**src/rtl/uart_io.sv**
```systemverilog
// Byte-level 8N1 UART for the core's memory-mapped I/O port.
// The transmitter is fed by the tx_we strobe; received bytes land in a show-ahead RX FIFO.
module uart_io #(
    parameter int unsigned CLK_FREQ = 100_000_000,
    parameter int unsigned BAUD     = 115_200,
    parameter int unsigned RX_DEPTH = 16
) (
    input  logic       clk,
    input  logic       rst,
    input  logic       rx,
    output logic       tx,
    input  logic [7:0] tx_data,
    input  logic       tx_we,
    output logic       tx_busy,
    output logic [7:0] rx_data,
    output logic       rx_valid,
    input  logic       rx_re,
    output logic       rx_overrun,
    output logic       rx_frame_err
);

    localparam int unsigned CLKS_PER_BIT = CLK_FREQ / BAUD;
    localparam int unsigned HALF_BIT     = CLKS_PER_BIT / 2;
    localparam int unsigned CNT_W        = $clog2(CLKS_PER_BIT + 1);
    localparam int unsigned PTR_W        = $clog2(RX_DEPTH);
    localparam int unsigned FCNT_W       = PTR_W + 1;
    localparam logic [CNT_W-1:0]  BIT_LAST  = CNT_W'(CLKS_PER_BIT - 1);
    localparam logic [CNT_W-1:0]  HALF_LAST = CNT_W'(HALF_BIT - 1);
    localparam logic [FCNT_W-1:0] FIFO_FULL = FCNT_W'(RX_DEPTH);

    typedef enum logic [1:0] {IDLE, START, DATA, STOP} state_t;

    state_t           tx_state_q, tx_state_d;
    logic [CNT_W-1:0] tx_cnt_q, tx_cnt_d;
    logic [2:0]       tx_bit_q, tx_bit_d;
    logic [7:0]       tx_shift_q, tx_shift_d;
    logic             tx_d, tx_busy_d;

    // Transmitter state register
    always_ff @(posedge clk) begin
        if (rst) begin
            tx_state_q <= IDLE;
            tx_cnt_q   <= '0;
            tx_bit_q   <= '0;
            tx_shift_q <= '0;
            tx         <= 1'b1;
            tx_busy    <= 1'b0;
        end else begin
            tx_state_q <= tx_state_d;
            tx_cnt_q   <= tx_cnt_d;
            tx_bit_q   <= tx_bit_d;
            tx_shift_q <= tx_shift_d;
            tx         <= tx_d;
            tx_busy    <= tx_busy_d;
        end
    end

    // Transmitter next state; tx/tx_busy are precomputed so they change with the state
    always_comb begin
        tx_state_d = tx_state_q;
        tx_cnt_d   = tx_cnt_q + CNT_W'(1);
        tx_bit_d   = tx_bit_q;
        tx_shift_d = tx_shift_q;
        tx_d       = tx;
        tx_busy_d  = tx_busy;
        case (tx_state_q)
            IDLE: begin
                tx_cnt_d = '0;
                if (tx_we) begin
                    tx_state_d = START;
                    tx_shift_d = tx_data;
                    tx_d       = 1'b0;
                    tx_busy_d  = 1'b1;
                end
            end
            START: if (tx_cnt_q == BIT_LAST) begin
                tx_state_d = DATA;
                tx_cnt_d   = '0;
                tx_bit_d   = '0;
                tx_d       = tx_shift_q[0];
            end
            DATA: if (tx_cnt_q == BIT_LAST) begin
                tx_cnt_d   = '0;
                tx_shift_d = {1'b0, tx_shift_q[7:1]};
                if (tx_bit_q == 3'd7) begin
                    tx_state_d = STOP;
                    tx_d       = 1'b1;
                end else begin
                    tx_bit_d = tx_bit_q + 3'd1;
                    tx_d     = tx_shift_q[1];
                end
            end
            STOP: if (tx_cnt_q == BIT_LAST) begin
                tx_state_d = IDLE;
                tx_cnt_d   = '0;
                tx_busy_d  = 1'b0;
            end
            default: tx_state_d = IDLE;
        endcase
    end

    logic             rx_s1, rx_s2;
    state_t           rx_state_q, rx_state_d;
    logic [CNT_W-1:0] rx_cnt_q, rx_cnt_d;
    logic [2:0]       rx_bit_q, rx_bit_d;
    logic [7:0]       rx_shift_q, rx_shift_d;
    logic             frame_err_d, push_c;

    // Receiver synchroniser and state register
    always_ff @(posedge clk) begin
        if (rst) begin
            rx_s1        <= 1'b1;
            rx_s2        <= 1'b1;
            rx_state_q   <= IDLE;
            rx_cnt_q     <= '0;
            rx_bit_q     <= '0;
            rx_shift_q   <= '0;
            rx_frame_err <= 1'b0;
        end else begin
            rx_s1        <= rx;
            rx_s2        <= rx_s1;
            rx_state_q   <= rx_state_d;
            rx_cnt_q     <= rx_cnt_d;
            rx_bit_q     <= rx_bit_d;
            rx_shift_q   <= rx_shift_d;
            rx_frame_err <= frame_err_d;
        end
    end

    // Receiver next state: mid-bit sampling anchored on the start-bit midpoint
    always_comb begin
        rx_state_d  = rx_state_q;
        rx_cnt_d    = rx_cnt_q + CNT_W'(1);
        rx_bit_d    = rx_bit_q;
        rx_shift_d  = rx_shift_q;
        frame_err_d = 1'b0;
        push_c      = 1'b0;
        case (rx_state_q)
            IDLE: begin
                rx_cnt_d = '0;
                if (!rx_s2) begin
                    rx_state_d = START;
                    rx_bit_d   = '0;
                end
            end
            START: if (rx_cnt_q == HALF_LAST) begin
                rx_cnt_d   = '0;
                rx_state_d = rx_s2 ? IDLE : DATA;
            end
            DATA: if (rx_cnt_q == BIT_LAST) begin
                rx_cnt_d   = '0;
                rx_shift_d = {rx_s2, rx_shift_q[7:1]};
                if (rx_bit_q == 3'd7) rx_state_d = STOP;
                else                  rx_bit_d   = rx_bit_q + 3'd1;
            end
            STOP: if (rx_cnt_q == BIT_LAST) begin
                rx_cnt_d    = '0;
                rx_state_d  = IDLE;
                push_c      = rx_s2;
                frame_err_d = !rx_s2;
            end
            default: rx_state_d = IDLE;
        endcase
    end

    logic [7:0]        mem [RX_DEPTH];
    logic [PTR_W-1:0]  rd_ptr_q, wr_ptr_q;
    logic [FCNT_W-1:0] fcount_q;
    logic              full_c, pop_c, wr_c;

    assign full_c   = (fcount_q == FIFO_FULL);
    assign rx_valid = (fcount_q != '0);
    assign rx_data  = rx_valid ? mem[rd_ptr_q] : 8'h00;
    assign pop_c    = rx_re && rx_valid;
    assign wr_c     = push_c && (!full_c || pop_c);

    always_ff @(posedge clk) begin
        if (wr_c) mem[wr_ptr_q] <= rx_shift_q;
    end

    // FIFO pointers, occupancy and sticky overrun; a pop frees the slot for a same-cycle push
    always_ff @(posedge clk) begin
        if (rst) begin
            rd_ptr_q   <= '0;
            wr_ptr_q   <= '0;
            fcount_q   <= '0;
            rx_overrun <= 1'b0;
        end else begin
            if (pop_c) rd_ptr_q <= rd_ptr_q + PTR_W'(1);
            if (wr_c)  wr_ptr_q <= wr_ptr_q + PTR_W'(1);
            if (wr_c && !pop_c)      fcount_q <= fcount_q + FCNT_W'(1);
            else if (pop_c && !wr_c) fcount_q <= fcount_q - FCNT_W'(1);
            if (push_c && !wr_c) rx_overrun <= 1'b1;
        end
    end

endmodule

```
**config.mk**
```make
export PLATFORM = asap7
export DESIGN_NAME = uart_io
export DESIGN_NICKNAME = d
export VERILOG_FILES = /design/src/rtl/uart_io.sv
export SDC_FILE = /design/constraint.sdc
export NUM_CORES = 1
export LEC_CHECK = 0
export ABC_AREA = 1
export BUFFER_PORTS_ARGS = -buffer_cell BUFx2_ASAP7_75t_R
export CAP_MARGIN = 15
export CORE_MARGIN = 0.75
export CORE_UTILIZATION = 69
export CORNER = TC
export CTS_BUF_LIST = BUFx8_ASAP7_75t_R
export CTS_CLUSTER_SIZE = 10
export DETAILED_ROUTE_END_ITERATION = 16
export PLACE_DENSITY_LB_ADDON = 0.25
export SLEW_MARGIN = 30
export SYNTH_ARGS = -nofsm -noshare
export SYNTH_HDL_FRONTEND = slang
export SYNTH_SLANG_ARGS = --single-unit
```
**constraint.sdc**
```tcl
# times in ps, capacitances in fF
create_clock -name clk -period 835 [get_ports clk]
set_input_delay 83.5 -clock clk [delete_from_list [all_inputs] [get_ports clk]]
set_output_delay 83.5 -clock clk [all_outputs]
set_load 5 [all_outputs]
```
Yosys cells after proc, flatten, opt, wreduce, memory -nomap -nowiden
Memories as Yosys holds them, arrays and structs flattened. A register that Yosys moved wholly into a read port is not among the register bits.
Cells that the tools add are included.
- bits in registers: 65
- memory bits (writable): 128
- input bits: 13
- logic and storage cells: 128
- memories kept: 1
- $add $sub $neg: 8
- eq/ne operators: 24
- muxes and demuxes: 46
- bitwise logic cells: 2
- reduce and logical (&&, ||, !) cells: 30
- memory list (memory ; words ; width ; read ports ; clocked after Yosys merged registers in ; write ports ; line ; RTL):
    mem ; 16 ; 8 ; 1 ; 1 ; 1 ; 166 ; logic [7:0] mem [RX_DEPTH];
- operators with widths (kind ; count):
    2-to-1 mux 10 bit ; 3
    one-hot mux 10 bit (3 select lines) ; 1
    2-to-1 mux 8 bit ; 3
    inequality test 2 bit, second input constant ; 12
    2-to-1 mux 2 bit ; 11
    adder 10 x 1 -> 10 bit, second input constant ; 2
    equality test 10 bit, second input constant ; 2
    one-hot mux 10 bit (2 select lines) ; 1
    2-to-1 mux 3 bit ; 6
    one-hot mux 2 bit (4 select lines) ; 2
    one-hot mux 8 bit (2 select lines) ; 1
    one-hot mux 3 bit (2 select lines) ; 2
    AND reduction 4 bit ; 3
    equality test 10 x 9 -> 1 bit, second input constant ; 1
    2-to-1 mux 1 bit ; 10
    2-to-1 mux 5 bit ; 2
    AND reduction 5 bit ; 2
    nonzero test 2 bit ; 5
    adder 4 x 1 -> 4 bit, second input constant ; 2
    equality test 2 bit, second input constant ; 4
    2-to-1 mux 4 bit ; 2
    adder 3 x 1 -> 3 bit, second input constant ; 2
    equality test 3 bit, second input constant ; 2
    AND reduction 3 bit ; 2
    other kinds (16) ; 27

Longest topological paths before layout
Gate-level depths: netlist of the first run.
- depth in word-level cells: 8
- depth in mapped cells: 13
- gate-level depth less buffers: 13

Least setup slack after synthesis of the first run
OpenSTA, ideal clock, no wires.
- path kind: reg-to-reg
- from: register fcount_q[2]
- to: register fcount_q[3]
- data arrival time: 357.1 ps
- data required time: 816.1 ps
- setup slack: 459.0 ps
- cell stages (with the launch flop): 13
- period minus slack after synthesis: 376.0 ps
- cells stage by stage: DFFHQNx1 > NAND2x1 > NOR2x1 > AO21x1 > NAND3x1 > MAJx2 > INVx1 > FAx1 > AOI21x1 > AO21x1 > NAND2x1 > AND2x2 > OA21x2
- cells in the longest elaborated chain, start to end: 7
- ends and longest elaborated chain (what ; line ; RTL):
    from (decl) ; 168 ; logic [FCNT_W-1:0] fcount_q;
    from (signal assigned) ; 191 ; if (wr_c && !pop_c) fcount_q <= fcount_q + FCNT_W'(1);
    from (signal assigned) ; 192 ; else if (pop_c && !wr_c) fcount_q <= fcount_q - FCNT_W'(1);
    parallel branches: the longest is 7 deep, another holds subtractor 5 x 1 -> 5 bit ; n/a ;
Parallel ways; which one is timed is not known. The select of a mux whose other input is x is not followed.
A chain may end at the register's enable or synchronous reset.

==> impl_metrics.json, run 1 <==
{
  "ios": 26,
  "dieArea_um2": 239,
  "final_common_cell": "AO21x1",
  "cts-root-buf": "BUFx8",
  "grt_pass1_vias": 7831,
  "status": "finished clean",
  "max_freq_mhz": 1920,
  "ir_drop_uv": 2090,
  "overflow": 0,
  "timing.rr.start": "fcount_q[2]",
  "clock_latency_ps": 65,
  "antenna_cells": 0,
  "numClockSinks": 197,
  "rsz0062_at_grt": "false",
  "critPathCaptureType": "output pin",
  "drc": 0,
  "clkTransAtPathRegs_ps": 19,
  "ant_nets": 0,
  "setup_viol": 0,
  "multi_input_area_um2": 65.6,
  "fin_tns_setup_ps": 0,
  "postCtsResizedCells": 0,
  "power.density_nw_per_um2": 4760,
  "nets": 1036,
  "grt_pass1_wl_mm": 3.61,
  "coreArea_um2": 192,
  "vias": 8510,
  "wl_per_cell_um": 1.94,
  "yosys_register_bits": 197,
  "drtPass1Iterations": 3,
  "power.leakage_uw": 0.126,
  "slew_headroom": 0.380,
  "worst_pin_slew_ps": 198,
  "min_period_ps": 520,
  "drtIter0Drc": 214,
  "grt_max_degree": 66,
  "ys_warn_count": 1,
  "grt_usage": 0.115,
  "worst_hold_slack_ps": 39.7,
  "start_util": 0.700,
  "cp.arrival_ps": 436,
  "row_count": 51,
  "postCtsSetupBuffers": 0,
  "path_class": "reg -> out",
  "ys_seq_area_frac": 0.428,
  "die_h_um": 15.5,
  "dieWidth_um": 15.5,
  "cts_hold_buffers": 0,
  "synth.distinct_cells": 35,
  "worstHoldStart": "rx",
  "synthCells": 1049,
  "gp_congestion": 0.554,
  "regArea_um2": 57.5,
  "num-fill-cells": 995,
  "cts_tree": "built",
  "cts.htree.levels": 4,
  "routed_via_density": 7.48,
  "areaGrowthSynthToFinish_pct": 1.18,
  "drt_wl_total_mm": 2.21,
  "fin_skew_ps": 5.08,
  "clockBufferDepth": 2,
  "finalHoldViolCount": 0,
  "crit_required_ps": 752,
  "drive_gt1_frac": 0.137,
  "syn_area_per_cell_um2": 0.128,
  "hold_class": "in -> reg",
  "placement.io_buffers": 25,
  "startpoint_type": "flip-flop",
  "netlist_area_um2": 134,
  "period_share": 0.623,
  "syn-num-nets": 1063,
  "hpwl_mm": 1.45,
  "max-cap-violations": 0,
  "critPathMaxFanout": 65,
  "numCtsBuffers": 17,
  "drv_slew": 0,
  "final_cell_mix": "308 x AO21x1, 196 x DFFHQNx1, 155 x NOR2x1"
}
per-layer routing:
layer,track usage,up-vias,wire [um]
M3,0.239,395,1120
M2,0.266,4627,874
M1,-,3447,-
M4,0.0273,41,181
M7,0,-,0
M5,0.0223,0,35
M6,0,0,0
registers in the layout (all words and copies together) (netlist names), named ones only:
| register | cells |
|---|---|
| mem | 128 |
| rx_cnt_q | 10 |
| tx_cnt_q | 10 |
| rx_shift_q | 8 |
| tx_shift_q | 8 |
| fcount_q | 5 |
| rd_ptr_q | 4 |
| wr_ptr_q | 4 |
| rx_bit_q | 3 |
| tx_bit_q | 3 |
| rx_state_q | 2 |
| tx_state_q | 2 |
| rx_frame_err | 1 |
| rx_overrun | 1 |
| rx_s1 | 1 |
| rx_s2 | 1 |
| tx | 1 |
| tx_busy | 1 |
area by class of cell:
cell class              instances  area share
clock buffers                  20      0.0257
clock inverters                12     0.00579
inverters                      74      0.0246
multi-input cells             702       0.483
flip-flops and latches        197       0.423
well taps                     102      0.0219
repair buffers                 30      0.0166
kinds of logic after synthesis:
kind of cell / after synthesis / synth area share
buffers and inverters: 150 / 0.0840
adders and majority gates: 2 / 0.00250
xor gates and xnor gates: 5 / 0.00597
and+or+nand+nor: 302 / 0.207
DFF: 197 / 0.428
AOI/OAI and AO/OA: 393 / 0.273
cells in the mapped netlist, drive strengths merged:
| cell | count | area share |
|---|---|---|
| AOI21 | 25 | 0.022 |
| NAND3 | 3 | 0.0055 |
| NAND2 | 49 | 0.033 |
| AND3 | 49 | 0.032 |
| NOR2 | 160 | 0.11 |
| OA211 | 10 | 0.0087 |
| BUF | 76 | 0.059 |
| AND4 | 3 | 0.0023 |
| AOI211 | 2 | 0.0026 |
| AND5 | 2 | 0.0017 |
| AO21 | 327 | 0.22 |
| INV | 74 | 0.025 |
| XOR2 | 5 | 0.0060 |
| OR3 | 16 | 0.010 |
| DFFHQN | 197 | 0.43 |
| NOR3 | 3 | 0.0036 |
| OA21 | 16 | 0.012 |
| FA | 1 | 0.0015 |
| OR4 | 2 | 0.0015 |
| OAI21 | 11 | 0.0096 |
| MAJ | 1 | 0.00098 |
| AND2 | 14 | 0.010 |
| OR2 | 1 | 0.00065 |
| AOI221 | 2 | 0.0030 |
per-stage QoR:
step | setup WS, ps | instance area, um2 | instances | util | power (uW)
floorplan | 459 | 134 | 1049 | - | 453
global placement | 396 | 132 | 1105 | 0.686 | 475
detailed placement | 394 | 132 | 1105 | 0.686 | 476
CTS | 323 | 136 | 1137 | 0.708 | 648
global route | 296 | 136 | 1137 | 0.708 | 663
finish | 315 | 136 | 1137 | 0.708 | 647
path summary, 6_finish.rpt:
| kind | slack, ps | end | cells past startpoint |
|---|---|---|---|
| max | 315 | rx_data[5] | 9 |
| min | 40 | rx_s1 | 2 |
| min reg2reg | 48 | rx_s2 | 1 |
| max reg2reg | 437 | fcount_q[3] | 12 |
worst max-delay path, stage by stage, from the launching register on:
cell and delay [ps]:
DFFHQNx2 56, BUFx3 64, INVx2 21, BUFx3 50, AO21x1 35, AO21x1 22, AO21x1 22, AO21x1 25
AOI21x1 14, BUFx2 32
power by group:
part           internal [uW]  switching, uW
combinational           67.0            102
sequential               289           7.64
clock                   85.6           95.9
Note: power is estimated with default switching activity, not from simulation.
==> run 2, diff against run 1 <==
- CORE_UTILIZATION: 69 -> 58
- clock period: 835 -> 440 ps (I/O delays scaled with it)
==> impl_metrics.json, run 2 (synthesis gave the netlist of run 1 again) <==
{
  "status": "finished clean",
  "drtPass1Iterations": 4,
  "min_period_ps": 416,
  "grt_pass1_vias": 7673,
  "rsz0062_at_grt": "false",
  "finalHoldViolCount": 0,
  "cts.htree.levels": 4,
  "clkTransAtPathRegs_ps": 24,
  "gp_congestion": 0.550,
  "numCtsBuffers": 17,
  "cts_tree": "built",
  "hold_path_depth": 4,
  "setup_viol": 0,
  "startpoint_type": "flip-flop",
  "start_util": 0.585,
  "dieArea_um2": 279,
  "critPathCaptureType": "output pin",
  "clock_latency_ps": 66,
  "ios": 26,
  "final_common_cell": "AO21x1",
  "fin_tns_setup_ps": 0,
  "grt_max_degree": 65,
  "routed_via_density": 7.21,
  "ant_nets": 0,
  "slew_headroom": 0.473,
  "period_share": 0.946,
  "final_cell_mix": "308 x AO21x1, 196 x DFFHQNx1, 155 x NOR2x1",
  "hold_class": "in -> reg",
  "fin_skew_ps": 5.49,
  "numClockSinks": 197,
  "grt_pass1_wl_mm": 3.63,
  "grt_usage": 0.0988,
  "cp.arrival_ps": 372,
  "overflow": 0,
  "critPathMaxFanout": 64,
  "dieWidth_um": 16.7,
  "max-cap-violations": 0,
  "cts-root-buf": "BUFx8",
  "antenna_cells": 0,
  "wl_per_cell_um": 1.94,
  "drive_gt1_frac": 0.150,
  "placement.io_buffers": 25,
  "hpwl_mm": 1.43,
  "vias": 8359,
  "path_class": "reg -> out",
  "drv_slew": 0,
  "drtIter0Drc": 128,
  "fin_util": 0.606,
  "areaGrowthSynthToFinish_pct": 3.58,
  "largest-register": "mem",
  "postCtsSetupBuffers": 0,
  "die_h_um": 16.7,
  "drt_wl_total_mm": 2.24,
  "largest_register_ffs": 128,
  "crit_required_ps": 396,
  "cts_hold_buffers": 1,
  "drc": 0,
  "reg2regPathDepth": 12,
  "ir_drop_uv": 5990,
  "postCtsResizedCells": 0,
  "coreArea_um2": 229,
  "reg_top3": "mem: 128 flops, rx_cnt_q: 10 flops, tx_cnt_q: 10 flops",
  "power.density_nw_per_um2": 9040,
  "worst_pin_slew_ps": 169,
  "row_count": 56,
  "max_freq_mhz": 2400,
  "nets": 1048,
  "power.leakage_uw": 0.129,
  "clockBufferDepth": 2
}
==> run 2: cell count changes in the layout (fill, tap and decap cells not counted), sizes merged <==
cell,delta
INV,-4
BUF,+9
CKINVDC,+7
==> run 2: layer usage <==
| layer | wire [um] | vias up | global-route usage |
|---|---|---|---|
| M6 | 0 | 0 | 0 |
| M7 | 0 | - | 0 |
| M4 | 140 | 18 | 0.0228 |
| M2 | 975 | 4572 | 0.243 |
| M3 | 1110 | 298 | 0.199 |
| M5 | 22 | 0 | 0.0160 |
| M1 | - | 3471 | - |
==> run 2: layout make-up <==
class	instances	area, um2
clock buffer	17	2.97
clock inverter	15	3.11
fill	1183	90.3
inverter	74	3.32
multi-input combinational	702	65.6
sequential	197	57.5
tap	112	3.27
timing repair buffer	42	3.41
==> run 2: final timing paths <==
path | end | slack (ps) | start
setup / recovery | rx_data[3] | 24 | flip-flop
hold / removal | tx_shift_q[7] | 7 | tx_data[7]
setup reg to reg | fcount_q[3] | 46 | fcount_q[2]
hold reg to reg | rx_s2 | 46 | rx_s1
==> run 2: metrics by stage <==
step	instances	power, uW	hold slack, ps	cell area [um2]	setup slack [ps]
2_1_floorplan	1049	859	45.7	134	64.0
3_3_place_gp	1126	906	46.1	133	51.1
3_5_place_dp	1126	908	47.1	133	44.8
4_1_cts	1159	1260	7.19	139	26.0
5_1_grt	1159	1290	5.58	139	13.0
6_report	1159	1260	7.22	139	23.8
==> run 2: worst max-delay path, stage by stage, from the launching register on <==
cell	delay, ps
DFFHQNx2	65
BUFx3	70
AO21x1	44
AO21x1	22
AO21x1	22
AO21x1	26
AOI21x1	15
BUFx2	32
==> run 2: where the power goes <==
| group | internal [uW] | switching, uW |
|---|---|---|
| sequential | 548 | 14.8 |
| clock | 155 | 216 |
| combinational | 129 | 194 |
| total | 832 | 425 |
==> run 3, diff against run 2 <==
- CORE_UTILIZATION: 58 -> 64
- clock period: 440 -> 430 ps (I/O delays scaled with it)
==> impl_metrics.json, run 3 (synthesis gave the netlist of run 1 again) <==
{
  "clockBufferDepth": 2,
  "clock_latency_ps": 65,
  "slew_headroom": 0.531,
  "start_util": 0.649,
  "num-fill-cells": 1095,
  "numClockSinks": 197,
  "cts.htree.levels": 4,
  "dieArea_um2": 256,
  "reg_top3": "mem: 128 flops, rx_cnt_q: 10 flops, tx_cnt_q: 10 flops",
  "setup_viol": 0,
  "grt_pass1_vias": 7707,
  "placement.io_buffers": 25,
  "m2Wirelength_um": 907,
  "path_class": "reg -> reg",
  "critPathMaxFanout": 6,
  "gp_congestion": 0.544,
  "max_freq_mhz": 2510,
  "drc": 0,
  "coreArea_um2": 207,
  "reg2regPathDepth": 12,
  "postCtsResizedCells": 0,
  "worstHoldStart": "tx_data[7]",
  "min_period_ps": 398,
  "row_count": 53,
  "rr_endpoint": "fcount_q[3]",
  "hold_path_end": "tx_shift_q[7]",
  "areaGrowthSynthToFinish_pct": 2.01,
  "finalHoldViolCount": 0,
  "cts-root-buf": "BUFx8",
  "nets": 1050,
  "clkTransAtPathRegs_ps": 20,
  "m3_length_mm": 1.05,
  "hold_path_depth": 4,
  "drtPass1Iterations": 4,
  "drtIter0Drc": 188,
  "final_common_cell": "AO21x1",
  "cts_tree": "built",
  "largest_register_ffs": 128,
  "largest-register": "mem",
  "power.density_nw_per_um2": 9050,
  "hpwl_mm": 1.40,
  "wl_m4_um": 168,
  "ios": 26,
  "worst_pin_slew_ps": 150,
  "cp.arrival_ps": 448,
  "grt_usage": 0.105,
  "ant_nets": 0,
  "startpoint_type": "flip-flop",
  "power.leakage_uw": 0.128,
  "final_cell_mix": "308 x AO21x1, 196 x DFFHQNx1, 155 x NOR2x1",
  "max-cap-violations": 0,
  "dieWidth_um": 16.0,
  "reg2reg_slack_ps": 32,
  "crit_required_ps": 481,
  "grt_max_degree": 65,
  "drive_gt1_frac": 0.147,
  "rsz0062_at_grt": "false",
  "hold_class": "in -> reg",
  "fin_tns_setup_ps": 0,
  "worst_hold_slack_ps": 11.0,
  "ir_drop_uv": 4780,
  "overflow": 0,
  "die_h_um": 16.0,
  "fin_util": 0.662,
  "drv_slew": 0,
  "grt_pass1_wl_mm": 3.54,
  "antenna_cells": 0,
  "fin_skew_ps": 5.82,
  "status": "finished clean",
  "routed.top_layer": "M5",
  "critPathCaptureType": "flip-flop",
  "drt_wl_total_mm": 2.16,
  "timing.rr.start": "fcount_q[2]",
  "vias": 8344,
  "wl_per_cell_um": 1.88,
  "routed_via_density": 7.24,
  "period_share": 0.926,
  "numCtsBuffers": 17
}
## run 3: cell count changes in the layout (fill, tap and decap cells not counted), sizes merged
cell     previous run  this run
BUF                59        62
CKINVDC             7         0
INV                82        86
## run 3: repair_timing
| action | in CTS | in global routing |
|---|---|---|
| endpoints found under the hold margin | 1 | 0 |
| hold buffers | 1 | 0 |
| setup buffers | 0 | 0 |
## run 3: worst max-delay path by stage
stage	from	end	slack, ps
final	fcount_q[2]	fcount_q[3]	32
after global routing	fcount_q[2]	fcount_q[3]	15
after CTS	fcount_q[2]	fcount_q[3]	33
after detailed placement	fcount_q[2]	fcount_q[3]	33
after global placement	fcount_q[2]	fcount_q[3]	41
after floorplan	fcount_q[2]	fcount_q[3]	54
## run 3: worst max-delay path, stage by stage, from the launching register on
cell and delay (ps):
DFFHQNx1 73, NAND2x1 30, NOR2x1 23, AO21x1 43, NAND3x1 37, MAJx2 34, INVx1 12, FAx1 31
AOI21x1 16, AO21x1 29, NAND2x1 12, AND2x2 22, OA21x2 21
## run 3: metrics by stage
stage	instances	area, um2	worst slack (ps)	total power [uW]
after floorplan	1049	134	54.0	879
after global placement	1122	133	40.8	925
after detailed placement	1122	133	33.0	926
after CTS	1153	137	32.6	1240
after global routing	1153	137	15.3	1270
final	1153	137	32.0	1240
## run 3: power by group
group | total [uW] | internal [uW] | leakage, uW | switching [uW]
clock | 334 | 152 | 0.00512 | 182
sequential | 578 | 562 | 0.0424 | 15.2
combinational | 329 | 131 | 0.0809 | 197
total | 1240 | 845 | 0.128 | 394
## run 3: metal layers
metal | GRT usage | up-vias
M7 | 0 | -
M6 | 0 | 0
M1 | - | 3473
M3 | 0.210 | 358
M2 | 0.255 | 4477
M5 | 0.0231 | 0
M4 | 0.0205 | 36
## run 3: area by class of cell
cell class | count | area (um2) | area share
clock buffer | 18 | 3.15 | 0.0230
clock inverter | 12 | 0.816 | 0.00596
inverter | 74 | 3.32 | 0.0243
multi-input combinational | 702 | 65.6 | 0.479
sequential | 197 | 57.5 | 0.419
tap | 106 | 3.09 | 0.0226
timing repair buffer | 44 | 3.59 | 0.0262
